## config.mk

```make
export PLATFORM = ihp-sg13g2
export DESIGN_NAME = defuzzification
export DESIGN_NICKNAME = d
export VERILOG_FILES = /design/src/rtl/defuzzification.sv
export SDC_FILE = /design/constraint.sdc
export NUM_CORES = 1
export LEC_CHECK = 0
export ABC_AREA = 1
export CORE_MARGIN = 30
export CORE_UTILIZATION = 60
export CTS_CLUSTER_SIZE = 5
export DETAILED_ROUTE_END_ITERATION = 10
export DONT_BUFFER_PORTS = 1
export PLACE_DENSITY = 0.77
export REMOVE_ABC_BUFFERS = 1
export SYNTH_ARGS = -nofsm -noshare
export SYNTH_HDL_FRONTEND = slang
export SYNTH_SLANG_ARGS = --single-unit
```

## constraint.sdc

```tcl
create_clock -name clk -period 10.7 [get_ports clk]
set_input_delay 3.21 -clock clk [delete_from_list [all_inputs] [get_ports clk]]
set_output_delay 3.21 -clock clk [all_outputs]
set_load 0.02 [all_outputs]
```

## src/rtl/defuzzification.sv

```systemverilog
// ============================================================================
// Module   : defuzzification
// Summary  : Weighted-average centroid defuzzifier driven by a multi-cycle
//            restoring divider. Define DEFUZZ_ROUND_EN for round-half-away.
// Revision : 1.0
// ============================================================================
`default_nettype none

module defuzzification #(
    parameter int ACC_W     = 24,
    parameter int MAX_TERMS = 64
) (
    input  logic               clk,
    input  logic               rst,
    input  logic               term_valid,
    output logic               term_ready,
    input  logic [6:0]         term_idx,
    input  logic [7:0]         term_w,
    input  logic               term_last,
    output logic               out_valid,
    input  logic               out_ready,
    output logic signed [15:0] crisp,
    output logic               err,
    output logic               ovf
);

    localparam int DEN_W = 8 + $clog2(MAX_TERMS);
    localparam int CNT_W = $clog2(MAX_TERMS + 1);
    localparam int DCW   = $clog2(ACC_W + 1);
    localparam logic [CNT_W-1:0] CNT_MAX  = CNT_W'(MAX_TERMS);
    localparam logic [DCW-1:0]   DIV_LAST = DCW'(ACC_W);
    localparam logic [ACC_W-1:0] POS_MAX  = ACC_W'(32767);
    localparam logic [ACC_W-1:0] NEG_MAX  = ACC_W'(32768);

    typedef enum logic [1:0] {
        S_ACC  = 2'd0,
        S_DIV  = 2'd1,
        S_DONE = 2'd2
    } state_t;

    state_t state, state_nxt;

    logic                    armed;
    logic signed [ACC_W-1:0] num;
    logic [DEN_W-1:0]        den;
    logic [CNT_W-1:0]        cnt;
    logic                    err_acc;
    logic                    ovf_acc;
    logic [DCW-1:0]          div_cnt;
    logic [ACC_W-1:0]        dq;
    logic [DEN_W-1:0]        rem;

    logic                    accept;
    logic                    div_done;
    logic signed [7:0]       center;
    logic signed [16:0]      prod;
    logic [ACC_W-1:0]        abs_num;
    logic [ACC_W-1:0]        dividend;
    logic [DEN_W:0]          rem_sh;
    logic [DEN_W-1:0]        rem_sub;
    logic                    q_bit;
    logic [ACC_W-1:0]        quo_nxt;
    logic [DEN_W-1:0]        rem_nxt;
    logic signed [15:0]      sat_val;

    assign term_ready = (state == S_ACC) && armed;
    assign out_valid  = (state == S_DONE);
    assign accept     = term_valid && term_ready;
    assign div_done   = (state == S_DIV) && (div_cnt == DIV_LAST);

    always_comb begin
        center = 8'sd0;
        case (term_idx)
            7'd0:  center = -8'sd85;  7'd1:  center = -8'sd75;  7'd2:  center = -8'sd65;
            7'd3:  center = -8'sd59;  7'd4:  center = -8'sd56;  7'd5:  center = -8'sd53;
            7'd6:  center = -8'sd50;  7'd7:  center = -8'sd47;  7'd8:  center = -8'sd44;
            7'd9:  center = -8'sd41;  7'd10: center = -8'sd38;  7'd11: center = -8'sd35;
            7'd12: center = -8'sd31;  7'd13: center = -8'sd29;  7'd14: center = -8'sd27;
            7'd15: center = -8'sd25;  7'd16: center = -8'sd21;  7'd17: center = -8'sd19;
            7'd18: center = -8'sd18;  7'd19: center = -8'sd17;  7'd20: center = -8'sd16;
            7'd21: center = -8'sd15;  7'd22: center = -8'sd14;  7'd23: center = -8'sd12;
            7'd24: center = 8'sd0;    7'd25: center = 8'sd12;   7'd26: center = 8'sd14;
            7'd27: center = 8'sd16;   7'd28: center = 8'sd19;   7'd29: center = 8'sd21;
            7'd30: center = 8'sd22;   7'd31: center = 8'sd23;   7'd32: center = 8'sd24;
            7'd33: center = 8'sd25;   7'd34: center = 8'sd26;   7'd35: center = 8'sd27;
            7'd36: center = 8'sd29;   7'd37: center = 8'sd32;   7'd38: center = 8'sd35;
            7'd39: center = 8'sd38;   7'd40: center = 8'sd41;   7'd41: center = 8'sd44;
            7'd42: center = 8'sd47;   7'd43: center = 8'sd50;   7'd44: center = 8'sd53;
            7'd45: center = 8'sd56;   7'd46: center = 8'sd59;   7'd47: center = 8'sd65;
            7'd48: center = 8'sd75;
            default: center = 8'sd0;
        endcase
    end

    assign prod = $signed({1'b0, term_w}) * center;

    // One restoring step: shift the next dividend bit into the partial remainder.
    always_comb begin
        abs_num = num[ACC_W-1] ? $unsigned(-num) : $unsigned(num);
`ifdef DEFUZZ_ROUND_EN
        dividend = abs_num + ACC_W'(den >> 1);
`else
        dividend = abs_num;
`endif
        rem_sh  = {rem, dq[ACC_W-1]};
        q_bit   = (rem_sh >= {1'b0, den});
        rem_sub = rem_sh[DEN_W-1:0] - den;
        rem_nxt = q_bit ? rem_sub : rem_sh[DEN_W-1:0];
        quo_nxt = {dq[ACC_W-2:0], q_bit};
    end

    always_comb begin
        sat_val = 16'sd0;
        if (den != '0) begin
            if (!num[ACC_W-1]) begin
                sat_val = (quo_nxt > POS_MAX) ? 16'sh7fff : $signed(quo_nxt[15:0]);
            end else begin
                sat_val = (quo_nxt > NEG_MAX) ? 16'sh8000 : $signed(-quo_nxt[15:0]);
            end
        end
    end

    always_comb begin
        state_nxt = state;
        case (state)
            S_ACC:   if (accept && term_last) state_nxt = S_DIV;
            S_DIV:   if (div_done)            state_nxt = S_DONE;
            S_DONE:  if (out_ready)           state_nxt = S_ACC;
            default:                          state_nxt = S_ACC;
        endcase
    end

    always_ff @(posedge clk or posedge rst) begin
        if (rst) state <= S_ACC;
        else     state <= state_nxt;
    end

    always_ff @(posedge clk or posedge rst) begin
        if (rst) begin
            armed   <= 1'b0;
            num     <= '0;
            den     <= '0;
            cnt     <= '0;
            err_acc <= 1'b0;
            ovf_acc <= 1'b0;
            div_cnt <= '0;
            dq      <= '0;
            rem     <= '0;
            crisp   <= 16'sd0;
            err     <= 1'b0;
            ovf     <= 1'b0;
        end else begin
            armed <= 1'b1;
            case (state)
                S_ACC: begin
                    div_cnt <= '0;
                    if (accept) begin
                        if (cnt == CNT_MAX) begin
                            ovf_acc <= 1'b1;
                        end else begin
                            cnt <= cnt + 1'b1;
                            if (term_idx > 7'd48) begin
                                err_acc <= 1'b1;
                            end else begin
                                num <= num + {{(ACC_W-17){prod[16]}}, prod};
                                den <= den + {{(DEN_W-8){1'b0}}, term_w};
                            end
                        end
                    end
                end
                S_DIV: begin
                    // Step 0 loads the dividend; steps 1..ACC_W each retire one quotient bit.
                    if (div_cnt == '0) begin
                        dq      <= dividend;
                        rem     <= '0;
                        div_cnt <= div_cnt + 1'b1;
                    end else begin
                        dq      <= quo_nxt;
                        rem     <= rem_nxt;
                        div_cnt <= div_cnt + 1'b1;
                        if (div_cnt == DIV_LAST) begin
                            crisp <= sat_val;
                            err   <= err_acc || (den == '0);
                            ovf   <= ovf_acc;
                        end
                    end
                end
                S_DONE: begin
                    if (out_ready) begin
                        num     <= '0;
                        den     <= '0;
                        cnt     <= '0;
                        err_acc <= 1'b0;
                        ovf_acc <= 1'b0;
                        crisp   <= 16'sd0;
                        err     <= 1'b0;
                        ovf     <= 1'b0;
                    end
                end
                default: ;
            endcase
        end
    end

endmodule

`default_nettype wire

```

**Yosys cells after proc, flatten, opt, wreduce, memory -nomap -nowiden**

Memory sizes are Yosys's and may differ from the RTL's.
Index checks and enable logic that the tools add are counted.

- Register bits after elaboration: 111
- Bits in read-only memories: 512
- Word-level logic and storage cells: 104
- RAM bits: 0
- Latch bits: 0
- Output and inout port bits: 20
- Input bits: 20
- Memories kept: 1

Memory list:

| name | words | width | rd ports | clocked after Yosys merged registers in | write ports | line | text |
|---|---|---|---|---|---|---|---|
| (name not given) | 64 | 8 | 1 | 0 | 0 | 73 | `case (term_idx)` |

- Divide/modulo/power cells: 0
- Add/sub/neg operators: 7
- Shifts and indexed selects: 0
- Mux-type cells: 46
- Order comparisons: 4
- Bitwise logic cells: 0
- Multipliers: 1
- Reductions and logical operators: 18
- Equal/unequal tests: 14

Operators by type and width:

| cell | number |
|---|---|
| 2-to-1 mux 24 bit | 6 |
| 2-to-1 mux 16 bit | 7 |
| 2-to-1 mux 14 bit | 6 |
| case mux 24 bit (2 select lines) | 1 |
| case mux 16 bit (2 select lines) | 1 |
| case mux 14 bit (2 select lines) | 1 |
| adder 24 bit | 1 |
| greater-than comparator 24 x 15 -> 1 bit, second input constant | 1 |
| greater-than comparator 24 x 16 -> 1 bit, second input constant | 1 |
| negator 24 bit | 1 |
| 2-to-1 mux 7 bit | 3 |
| multiplier 9 x 8 -> 17 bit | 1 |
| negator 16 bit | 1 |
| >= comparator 15 x 14 -> 1 bit | 1 |
| adder 14 x 8 -> 14 bit | 1 |
| logical NOT 14 bit | 1 |
| case mux 7 bit (2 select lines) | 1 |
| nonzero test 14 bit | 1 |
| subtractor 14 bit | 1 |
| AND reduction 4 bit | 3 |
| 2-to-1 mux 1 bit | 10 |
| inequality test 2 x 1 -> 1 bit, second input constant | 5 |
| inequality test 2 bit, second input constant | 5 |
| case mux 5 bit (2 select lines) | 1 |
| other kinds (18) | 29 |

**Logic depth before layout (Yosys ltp)**

Gate-level depths: netlist of run 1.

- Word-level depth: 8
- Depth in mapped cells: 49
- Depth with buffers taken out: 47

**Least setup slack after synthesis of run 1**

OpenSTA, ideal clock, no wires.

- Path type: in2reg
- Start: input term_idx[3]
- End: register num[21]
- Buffers on the path: 2
- Cell stages on the path: 37
- Arrival time: 6.224 ns
- Setup slack: 4.359 ns
- Data required time: 10.583 ns
- Setup time: 0.117 ns
- Cell sequence: buf_8 -> nor2_2 -> nand2_2 -> nor2_2 -> nand2_1 -> nand3_1 -> buf_4 -> nand2_2 -> xnor2_1 -> xnor2_1 -> xnor2_1 -> nand2_2 -> nand2_2 -> xnor2_1 -> xor2_1 -> nand2_2 -> nand2_2 -> nand2_2 -> nand2_2 -> xnor2_1 -> nor2_2 -> and2_1 -> nand2_1 -> nand2_2 -> xnor2_1 -> nor2_1 -> nor2_1 -> nand2_2 -> nand3_1 -> a21oi_2 -> nand3_1 -> o21ai_1 -> nand3_1 -> nand2_1 -> xor2_1 -> nand2_1 -> nand2_1

- Cells in the longest elaborated chain, start to end: 8
- Elaborated cells on any way between the ends: 11
- Classes of those cells: add/sub (1); mul (1); order compare (1); eq/ne (1); mux (5); reduce/logical (1); memory (1)

Ends and longest elaborated chain:

| what | line | text |
|---|---|---|
| from (decl) | 17 | `input logic [6:0] term_idx,` |
| memory read (64 x 8 bit) | -- |  |
| 2-to-1 mux 8 bit | 73 |  |
| multiplier 9 x 8 -> 17 bit | 95 | `assign prod = $signed({1'b0, term_w}) * center;` |
| adder 24 bit | 165 | `num <= num + {{(ACC_W-17){prod[16]}}, prod};` |
| 2-to-1 mux 24 bit | 162 | `if (term_idx > 7'd48) begin` |
| 2-to-1 mux 24 bit | 158 | `if (cnt == CNT_MAX) begin` |
| 2-to-1 mux 24 bit | 157 | `if (accept) begin` |
| case mux 24 bit (2 select lines) | 154 | `case (state)` |
| to (signal assigned) | 165 |  |
| to (decl) | 44 | `logic signed [ACC_W-1:0] num;` |

Several ways; a longest one is shown, not always the timed one. The select of a mux whose other input is x is not followed.
A chain may end at the register's enable or synchronous reset.

**Worst setup path after layout of run 1**

- Start: input term_idx[5]
- End: register num[23]

Same word-level chain as after synthesis.

==> flow_summary.toml, run 1 <==
[placement]
place_area_um2 = 18700
io_buffers = 0
post-dp-hpwl_um = 27700
gp_congestion = 0.506
place_ws_ns = 3.65

[logic_synthesis]
synth_top_area_share_pct = 28.6
yosys_warnings = 1
synthFlopType = "dfrbpq_1"
synth_top_cell_by_area = "dfrbpq_1"
synth_commonest_cells = "nand2_1 (345), inv_1 (216), o21ai_1 (176)"
yosysMostFrequentCell = "nand2_1"
synth_xor_xnor_area_share_pct = 10.2
synth_area_per_cell_um2 = 11.5
synth_comb_area_leader = "simple AND/OR/NAND/NOR gates"
synth_area_leaders = "dfrbpq_1 (29%), nand2_1 (13%), o21ai_1 (8.4%)"
yosys-mux-area-fraction_pct = 0
synth-simple-area-share_pct = 34.9
synth_seq_cells = 111
syn_area_um2 = 19000
synth_compound_area_share_pct = 16.2
seq_area_frac_synth_pct = 28.6
netlist_instances = 1648
synth_cell_type_count = 33

[worst_setup_path]
critPathMostFrequentCell = "nand2_1"
cp.depth = 33
r2r-end = "crisp[1]$_DFFE_PP0P_"
cpMaxStageDelayCell = "buf_1"
worstSetupEndpointType = "flop"
cpPeakStageDelay_ns = 0.20
crit_start = "term_idx[5]"
path_buf_inv = 4
start_kind = "input port"
reg2regPathDepth = 37
r2r_slack_ns = 6.50
r2r_start = "den[1]$_DFFE_PP0P_"
path_max_fanout = 8
crit_family = "simple AND/OR/NAND/NOR gates"
crit_arrival_ns = 6.96
worstSetupPathType = "in -> reg"
crit_required_ns = 10.88
crit_path_end = "num[23]$_DFFE_PP0P_"

[clock_tree]
cts_tree = "done"
clkLatencyLatePin_ns = 0.30
cts_setup_buffers = 0
hold_buffers = 0
cts_resized = 0
path_clk_slew_ns = 0.03
clock_sinks = 111
clk_path_buf_depth = 2
cts_root_buf = "buf_8"
h-tree-depth = 4
numCtsBuffers = 17

[grt]
grt_max_degree = 17
grt_use_total_pct = 7.79
grt_pass1_wl_um = 55900
grt_overflow = 0
first_global_vias = 9494
antenna_found_initial = 0

[drt]
drt-total-wl_um = 33800
drc = 0
vias_per_cell = 5.99
postRouteAntennaNets = 0
first_pass_iters = 5
drt_iter0_markers = 500
wl_metal4_um = 1230
wl_metal2_um = 18400
wl_metal3_um = 14100
vias = 9982
routedWlPerCell_um = 20.3

[sta]
setup_tns_ns = 0
slew_headroom_pct = 77.9
final-setup-viol-count = 0
period_share_pct = 63.4
drv_fanout = 1
fin_crit_ns = 6.79
rsz0062_at_grt = "false"
hold_viol_final = 0
tightest_slew_ns = 0.555
fin_hold_ws_ns = 0.305
fmax_mhz = 147
report.final.slew_viol_count = 0
setup_ws_ns = 3.91
clock-skew-final_ns = 0.00684

[run]
drv_cap = 0

[outcome]
outcome = "finished with violations"
violations = "fanout limit"

[floorplan]
die_x_um = 238
core_area_um2 = 30900
initial_core_util_pct = 61.5
die_y_um = 238
tap_cells = 0
pin_count = 40
dieArea_um2 = 56600
rows = 46

[finish]
diodes = 0
area_growth_pct = 2.71
fillers = 1702
post-route-util_pct = 63.1
fin_nets = 1687
drive_gt1_share_pct = 7.74
final_area_um2 = 19500

[power]
sequentialPowerShare_pct = 42.9
peakVddDrop_mv = 3.74
swShare_pct = 36.5
p_per_area_nw_per_um2 = 109
pwr-share-comb_pct = 41.1
p_sw_mw = 0.778
internal_power_mw = 1.35
clkPwrFrac_pct = 16.1
leakage_nw = 800

[hold_path]
hold_path_class = "reg -> reg"
[flip-flops by register name, indices dropped and copies added (netlist names)]
| signal | cells |
|---|---|
| dq | 24 |
| num | 24 |
| crisp | 16 |
| den | 14 |
| rem | 14 |
| cnt | 7 |
| div_cnt | 5 |
| state | 2 |
| armed | 1 |
| err | 1 |
| err_acc | 1 |
| ovf | 1 |
| ovf_acc | 1 |
[through the flow]
stage / total power [mW] / instances
CTS: 2.14 / 1666
detailed placement: 1.79 / 1648
global placement: 1.76 / 1648
finish: 2.13 / 1666
global route: 2.29 / 1666
floorplan: 1.58 / 1590
[layout make-up]
cell class,instances,area (µm²),area share [%]
inverters,225,1250,6.42
tie cells,1,7.26,0.0372
clock buffers,17,749,3.84
flip-flops and latches,111,5440,27.9
repair buffers,58,421,2.16
multi-input cells,1253,11600,59.6
clock inverters,1,5.44,0.0279
[cells by family (layout without fill, tap and decap cells)]
family	Yosys count	after routing
buffers and inverters	283	301
AOI/OAI and AO/OA	325	325
and+or+nand+nor	795	795
other	1	1
DFF	111	111
xor gates and xnor gates	133	133
[power groups by stage]
stage	Clock [mW]	Combinational, mW	Sequential [mW]
floorplan	0	0.682	0.896
global placement	0	0.840	0.918
detailed placement	0	0.867	0.921
CTS	0.348	0.874	0.917
global route	0.363	0.991	0.932
finish	0.342	0.876	0.913
[metal layers]
| layer | share of wire (%) | global-route usage (%) | up-vias |
|---|---|---|---|
| Metal2 | 54 | 20.0 | 4368 |
| Metal1 | - | - | 5363 |
| Metal3 | 42 | 12.0 | 245 |
| Metal5 | 0.22 | 0 | - |
| Metal4 | 3.6 | 0 | 6 |
[cells in the final DEF, fill, tap and decap left out, drive strengths merged]
cell and instances:
xor2 27, buf 75, and3 2, dfrbpq 111
inv 226, tiehi 1, a21o 9, nand2b 31
nor3 20, xnor2 106, nand3 116, a21oi 130
nand4 9, and2 8, o21ai 176, a221oi 1
nand2 412, a22oi 9, or2 2, nor2 147
nand3b 16, nor4 5, nor2b 27
[worst reg2reg max path, delay by kind of cell (launching register included)]
kind / cells / stage delay, ns
xor+xnor: 1 / 0.14
flops: 1 / 0.23
simple gates: 26 / 2.58
buf+inv: 2 / 0.27
compound gates: 8 / 0.88
[worst min-delay path by stage]
stage | start | endpoint | slack [ns] | cells after the start
finish | cnt[6]$_DFFE_PP0P_ | cnt[6]$_DFFE_PP0P_ | 0.30 | 1
global route | cnt[6]$_DFFE_PP0P_ | cnt[6]$_DFFE_PP0P_ | 0.31 | 1
CTS | cnt[6]$_DFFE_PP0P_ | cnt[6]$_DFFE_PP0P_ | 0.30 | 1
detailed placement | cnt[6]$_DFFE_PP0P_ | cnt[6]$_DFFE_PP0P_ | 0.29 | 1
global placement | cnt[6]$_DFFE_PP0P_ | cnt[6]$_DFFE_PP0P_ | 0.28 | 1
floorplan | cnt[6]$_DFFE_PP0P_ | cnt[6]$_DFFE_PP0P_ | 0.26 | 1
No activity file was read; power rests on OpenSTA's default activity.
==> run 2, diff against run 1 <==
clock period = 6.49 ns   (was 10.7 ns; I/O delays follow)
==> run 2 against run 1 <==
Net effect: sequential cell count unchanged; power increased by 65%; global-route usage about the same; hold slack improved by 0.0019 ns; die area unchanged; via count decreased by 0.54%; routed wire length decreased by 0.65%; clock skew decreased by 0.0021 ns; the flow still finishes with violations (fanout limit); register-to-register slack got worse by 4.2 ns; utilization unchanged.
==> flow_summary.toml, run 2 (same netlist as run 1, synthesis figures left out) <==
[floorplan]
die_y_um = 238
die_x_um = 238
initial_core_util_pct = 61.5
core_area_um2 = 30900
rows = 46
dieArea_um2 = 56600
pin_count = 40
tap_cells = 0

[grt]
grt_max_degree = 17
grt_overflow = 0
antenna_found_initial = 0
first_global_vias = 9556
grt_pass1_wl_um = 55900
grt_use_total_pct = 7.78

[worst_setup_path]
r2r_start = "den[0]$_DFFE_PP0P_"
crit_arrival_ns = 5.72
path_max_fanout = 8
worstSetupEndpointType = "flop"
cpPeakStageDelay_ns = 0.20
worstSetupPathType = "in -> reg"
cpMaxStageDelayCell = "buf_1"
start_kind = "input port"
crit_required_ns = 6.66
critPathMostFrequentCell = "nand2_1"
crit_start = "term_idx[4]"

[drt]
drt_iter0_markers = 513
first_pass_iters = 5
wl_metal3_um = 14100
postRouteAntennaNets = 0
vias_per_cell = 5.96
drc = 0
vias = 9928
wl_metal4_um = 1350
drt-total-wl_um = 33600
wl_metal2_um = 18100
routedWlPerCell_um = 20.2

[clock_tree]
cts_setup_buffers = 0
cts_root_buf = "buf_8"
clk_path_buf_depth = 2
cts_resized = 0
path_clk_slew_ns = 0.03
clock_sinks = 111
hold_buffers = 0
cts_tree = "done"
h-tree-depth = 4
clkLatencyLatePin_ns = 0.30
numCtsBuffers = 17

[sta]
fmax_mhz = 180
fin_crit_ns = 5.54
fin_hold_ws_ns = 0.307
rsz0062_at_grt = "false"
period_share_pct = 85.4
report.final.slew_viol_count = 0
drv_fanout = 1
setup_tns_ns = 0
final-setup-viol-count = 0
tightest_slew_ns = 0.576
slew_headroom_pct = 77.0
clock-skew-final_ns = 0.00475
hold_viol_final = 0

[finish]
reg.largest.list = "dq x24, num x24, crisp x16"
diodes = 0
fin_nets = 1687
area_growth_pct = 2.71
multi_input_area_um2 = 11600
fillers = 1715
drive_gt1_share_pct = 7.74
layout_common_cells = "nand2_1 (345), inv_1 (217), o21ai_1 (176)"
ff_latch_area_um2 = 5440
layout_commonest_cell = "nand2_1"

[power]
leakage_nw = 798
p_per_area_nw_per_um2 = 180
total_power_mw = 3.51
peakVddDrop_mv = 7.80

[outcome]
outcome = "finished with violations"
violations = "fanout limit"

[hold_path]
holdCritStartpoint = "err_acc$_DFFE_PP0P_"
hold_path_class = "reg -> reg"

[placement]
io_buffers = 0
post-dp-hpwl_um = 27500
gp_congestion = 0.506

[run]
drv_cap = 0
==> run 2: cell counts in the layout (fill, tap and decap cells not counted) <==
No cell type changed its count.
==> run 2: where the power goes <==
part / internal, mW / switching, mW
logic: 0.530 / 0.914
registers: 1.33 / 0.175
clock network: 0.369 / 0.192
==> run 2: worst paths after layout <==
kind	end	slack (ns)	cells after the start
worst max-delay path	num[23]$_DFFE_PP0P_	0.95	33
worst min-delay path	err_acc$_DFFE_PP0P_	0.31	2
worst max register to register	crisp[1]$_DFFE_PP0P_	2.30	37
worst min register to register	err_acc$_DFFE_PP0P_	0.31	2
max in group asynchronous	num[13]$_DFFE_PP0P_	3.61	5
min in group asynchronous	cnt[3]$_DFFE_PP0P_	1.89	1
==> run 2: worst max-delay path: cells and delay by family <==
family | cells | cell delay [ns]
AOI/OAI and AO/OA | 1 | 0.12
xor gates and xnor gates | 7 | 1.20
buffers and inverters | 4 | 0.47
and+or+nand+nor | 21 | 1.97
==> run 2: metal layers <==
layer / track usage, % / vias up / share of wire, %
Metal5: 0 / - / 0.0060
Metal4: 0.106 / 2 / 4.0
Metal3: 12.0 / 240 / 42
Metal2: 19.9 / 4313 / 54
Metal1: - / 5373 / -
==> run 2: through the flow <==
stage	area [µm²]	setup slack, ns	instances	utilization, %
global placement	18700	0.862	1648	60.7
finish	19500	0.949	1666	63.1
global route	19500	0.506	1666	63.1
CTS	19500	0.977	1666	63.1
detailed placement	18700	0.676	1648	60.7
floorplan	18300	1.28	1590	-
==> run 2: final cells by class <==
| class | count | share of cell area, % |
|---|---|---|
| tie | 1 | 0.0372 |
| inverter | 225 | 6.42 |
| multi-input combinational | 1253 | 59.6 |
| timing repair buffer | 58 | 2.16 |
| sequential | 111 | 27.9 |
| clock inverter | 1 | 0.0279 |
| clock buffer | 17 | 3.84 |
==> run 3, diff against run 2 <==
--- a/config.mk
+++ b/config.mk
@@ -6,11 +6,12 @@
 export NUM_CORES = 1
 export LEC_CHECK = 0
-export ABC_AREA = 1
+export CELL_PAD_IN_SITES_DETAIL_PLACEMENT = 2
+export CELL_PAD_IN_SITES_GLOBAL_PLACEMENT = 2
 export CORE_MARGIN = 30
-export CORE_UTILIZATION = 60
+export CORE_UTILIZATION = 41
 export CTS_CLUSTER_SIZE = 5
 export DETAILED_ROUTE_END_ITERATION = 10
 export DONT_BUFFER_PORTS = 1
-export PLACE_DENSITY = 0.77
+export PLACE_DENSITY = 0.83
 export REMOVE_ABC_BUFFERS = 1
 export SYNTH_ARGS = -nofsm -noshare
==> constraint.sdc (replaced) <==
create_clock -name clk -period 6.49 [get_ports clk]
set_input_delay 1.298 -clock clk [delete_from_list [all_inputs] [get_ports clk]]
set_output_delay 1.298 -clock clk [all_outputs]
set_load 0.02 [all_outputs]
==> run 3 against run 2 <==
Net effect: the run still ends with fanout limit unresolved; hold slack worse by 0.022 ns; clock power increased by 2%; clock-buffer cell count stayed put; combinational power is 10% lower; global-route usage increased by 0.13 points; sequential cell count unchanged; routed wire length grew 57%; largest power group unchanged; critical endpoint is now num[17]$_DFFE_PP0P_; sequential share of layout area fell by 2.3 points.
==> flow_summary.toml, run 3 <==
[worst_setup_path]
path_max_fanout = 19
r2r_start = "den[0]$_DFFE_PP0P_"
cpMaxStageDelayCell = "a221oi_1"
start_kind = "input port"
crit_required_ns = 6.67
crit_start = "term_idx[1]"
critPathMostFrequentCell = "o21ai_1"
worstSetupPathType = "in -> reg"
r2r_slack_ns = 2.04
worstSetupEndpointType = "flop"
reg2regPathDepth = 25
crit_arrival_ns = 5.93
cpPeakStageDelay_ns = 0.45
r2r-end = "crisp[3]$_DFFE_PP0P_"

[floorplan]
pin_count = 40
dieArea_um2 = 86100
tap_cells = 0
die_y_um = 293
core_area_um2 = 53700
initial_core_util_pct = 41.6
die_x_um = 293
rows = 61

[logic_synthesis]
synthFlopType = "dfrbpq_1"
synth_top_cell_by_area = "dfrbpq_1"
syn_area_um2 = 22300
synth_area_leaders = "dfrbpq_1 (24%), o21ai_1 (8.4%), nand2_1 (5.9%)"
synth_seq_cells = 111
yosys_warnings = 1
synth_area_per_cell_um2 = 12.2
netlist_instances = 1828
synth_commonest_cells = "o21ai_1 (208), nand2_1 (183), buf_1 (171)"
seq_area_frac_synth_pct = 24.3
synth_cell_type_count = 42
yosysMostFrequentCell = "o21ai_1"
synth_top_area_share_pct = 24.3

[clock_tree]
clk_path_buf_depth = 2
cts_resized = 0
hold_buffers = 0
clock_sinks = 111
path_clk_slew_ns = 0.03
cts_root_buf = "buf_8"
numCtsBuffers = 17
cts_tree = "done"
h-tree-depth = 4
clkLatencyLatePin_ns = 0.31
cts_setup_buffers = 0

[hold_path]
hold_path_class = "reg -> reg"
min_path_cells = 2
holdCritStartpoint = "rem[4]$_DFFE_PP0P_"
hold_path_end = "rem[4]$_DFFE_PP0P_"

[drt]
wl_metal4_um = 1480
postRouteAntennaNets = 0
first_pass_iters = 5
drt_iter0_markers = 519
vias = 11900
vias_per_cell = 7.06
drt-total-wl_um = 52900
drc = 0
routedWlPerCell_um = 31.4
wl_metal3_um = 21500
wl_metal2_um = 29900

[grt]
first_global_vias = 12300
grt_overflow = 0
grt_use_total_pct = 7.91
grt_max_degree = 29
antenna_found_initial = 0
grt_pass1_wl_um = 83200

[sta]
fin_crit_ns = 5.75
period_share_pct = 88.6
setup_ws_ns = 0.742
report.final.slew_viol_count = 0
fmax_mhz = 174
fin_hold_ws_ns = 0.285
rsz0062_at_grt = "false"
hold_viol_final = 0
final-setup-viol-count = 0
clock-skew-final_ns = 0.00505
tightest_slew_ns = 0.514
slew_headroom_pct = 79.5
setup_tns_ns = 0
drv_fanout = 1

[finish]
layout_common_cells = "o21ai_1 (208), nand2_1 (183), nor2_1 (161)"
final_area_um2 = 21300
layout_commonest_cell = "o21ai_1"
fin_nets = 1705
reg.largest.list = "dq x24, num x24, crisp x16"
area_growth_pct = -4.84
finalNonFillerCells = 1684
diodes = 0
drive_gt1_share_pct = 3.03

[placement]
place_ws_ns = 0.501
io_buffers = 0
gp_congestion = 0.491
post-dp-hpwl_um = 42100
placedCellCount = 1666
place_area_um2 = 20500

[run]
drv_cap = 0

[power]
leakage_nw = 2060
p_per_area_nw_per_um2 = 156
peakVddDrop_mv = 3.26

[outcome]
violations = "fanout limit"
outcome = "finished with violations"
==> run 3: cell count changes after synthesis, moves of 33 or more <==
| cell | change |
|---|---|
| inv_1 | -162 |
| or3_1 | +35 |
| a21o_1 | +47 |
| nor3_1 | +40 |
| buf_1 | +134 |
| buf_2 | +37 |
| nand2_2 | -63 |
| a22oi_1 | +43 |
| nand2_1 | -162 |
| nand3_1 | -35 |
| nor2_1 | +33 |
==> run 3: area by class of cell <==
type,count,area [µm²]
tie,1,7.26
multi-input combinational,1397,14000
sequential,111,5440
fill,3835,32400
inverter,59,330
timing repair buffer,98,711
clock buffer,17,749
clock inverter,1,5.44
==> run 3: cell families (layout without fill, tap and decap cells) <==
logic type / after synthesis / count (layout) / share of synthesized area (%)
AOI/OAI and AO/OA: 476 / 476 / 21.5
xor gates and xnor gates: 125 / 125 / 8.12
buffers and inverters: 319 / 175 / 12.9
DFF: 111 / 111 / 24.3
muxes: 31 / 31 / 2.52
other: 1 / 1 / 0.0325
and+or+nand+nor: 765 / 765 / 30.7
==> run 3: worst max-delay path by stage <==
stage,to,slack [ns],cells after the start
after global routing,num[17]$_DFFE_PP0P_,0.24,26
after floorplan,num[17]$_DFFE_PP0P_,1.07,25
after global placement,num[17]$_DFFE_PP0P_,0.77,26
after CTS,num[17]$_DFFE_PP0P_,0.80,26
after detailed placement,num[17]$_DFFE_PP0P_,0.50,26
final,num[17]$_DFFE_PP0P_,0.74,26
==> run 3: critical path: cells and delay by family <==
kind	cells	cell delay (ns)
AO/OA/AOI/OAI	13	2.40
XOR/XNOR	2	0.46
buffers and inverters	2	0.32
multiplexers	2	0.36
AND/OR/NAND/NOR	7	1.08
==> run 3: through the flow <==
stage	total power [mW]	utilization, %
floorplan	2.37	-
global placement	2.64	38.2
detailed placement	2.73	38.2
CTS	3.32	39.6
global route	3.51	39.6
finish	3.31	39.6
==> run 3: power breakdown <==
group	total (mW)	switching (mW)	internal, mW
Sequential	1.45	0.204	1.24
Combinational	1.29	0.745	0.544
Clock	0.571	0.200	0.370
Total	3.31	1.15	2.16
==> run 3: metal layers <==
| metal | part of all wire, % | up-vias | track usage [%] |
|---|---|---|---|
| Metal3 | 41 | 239 | 11.5 |
| Metal5 | 0 | - | 0 |
| Metal4 | 2.8 | 0 | 0.224 |
| Metal2 | 57 | 5665 | 21.0 |
| Metal1 | - | 5989 | - |
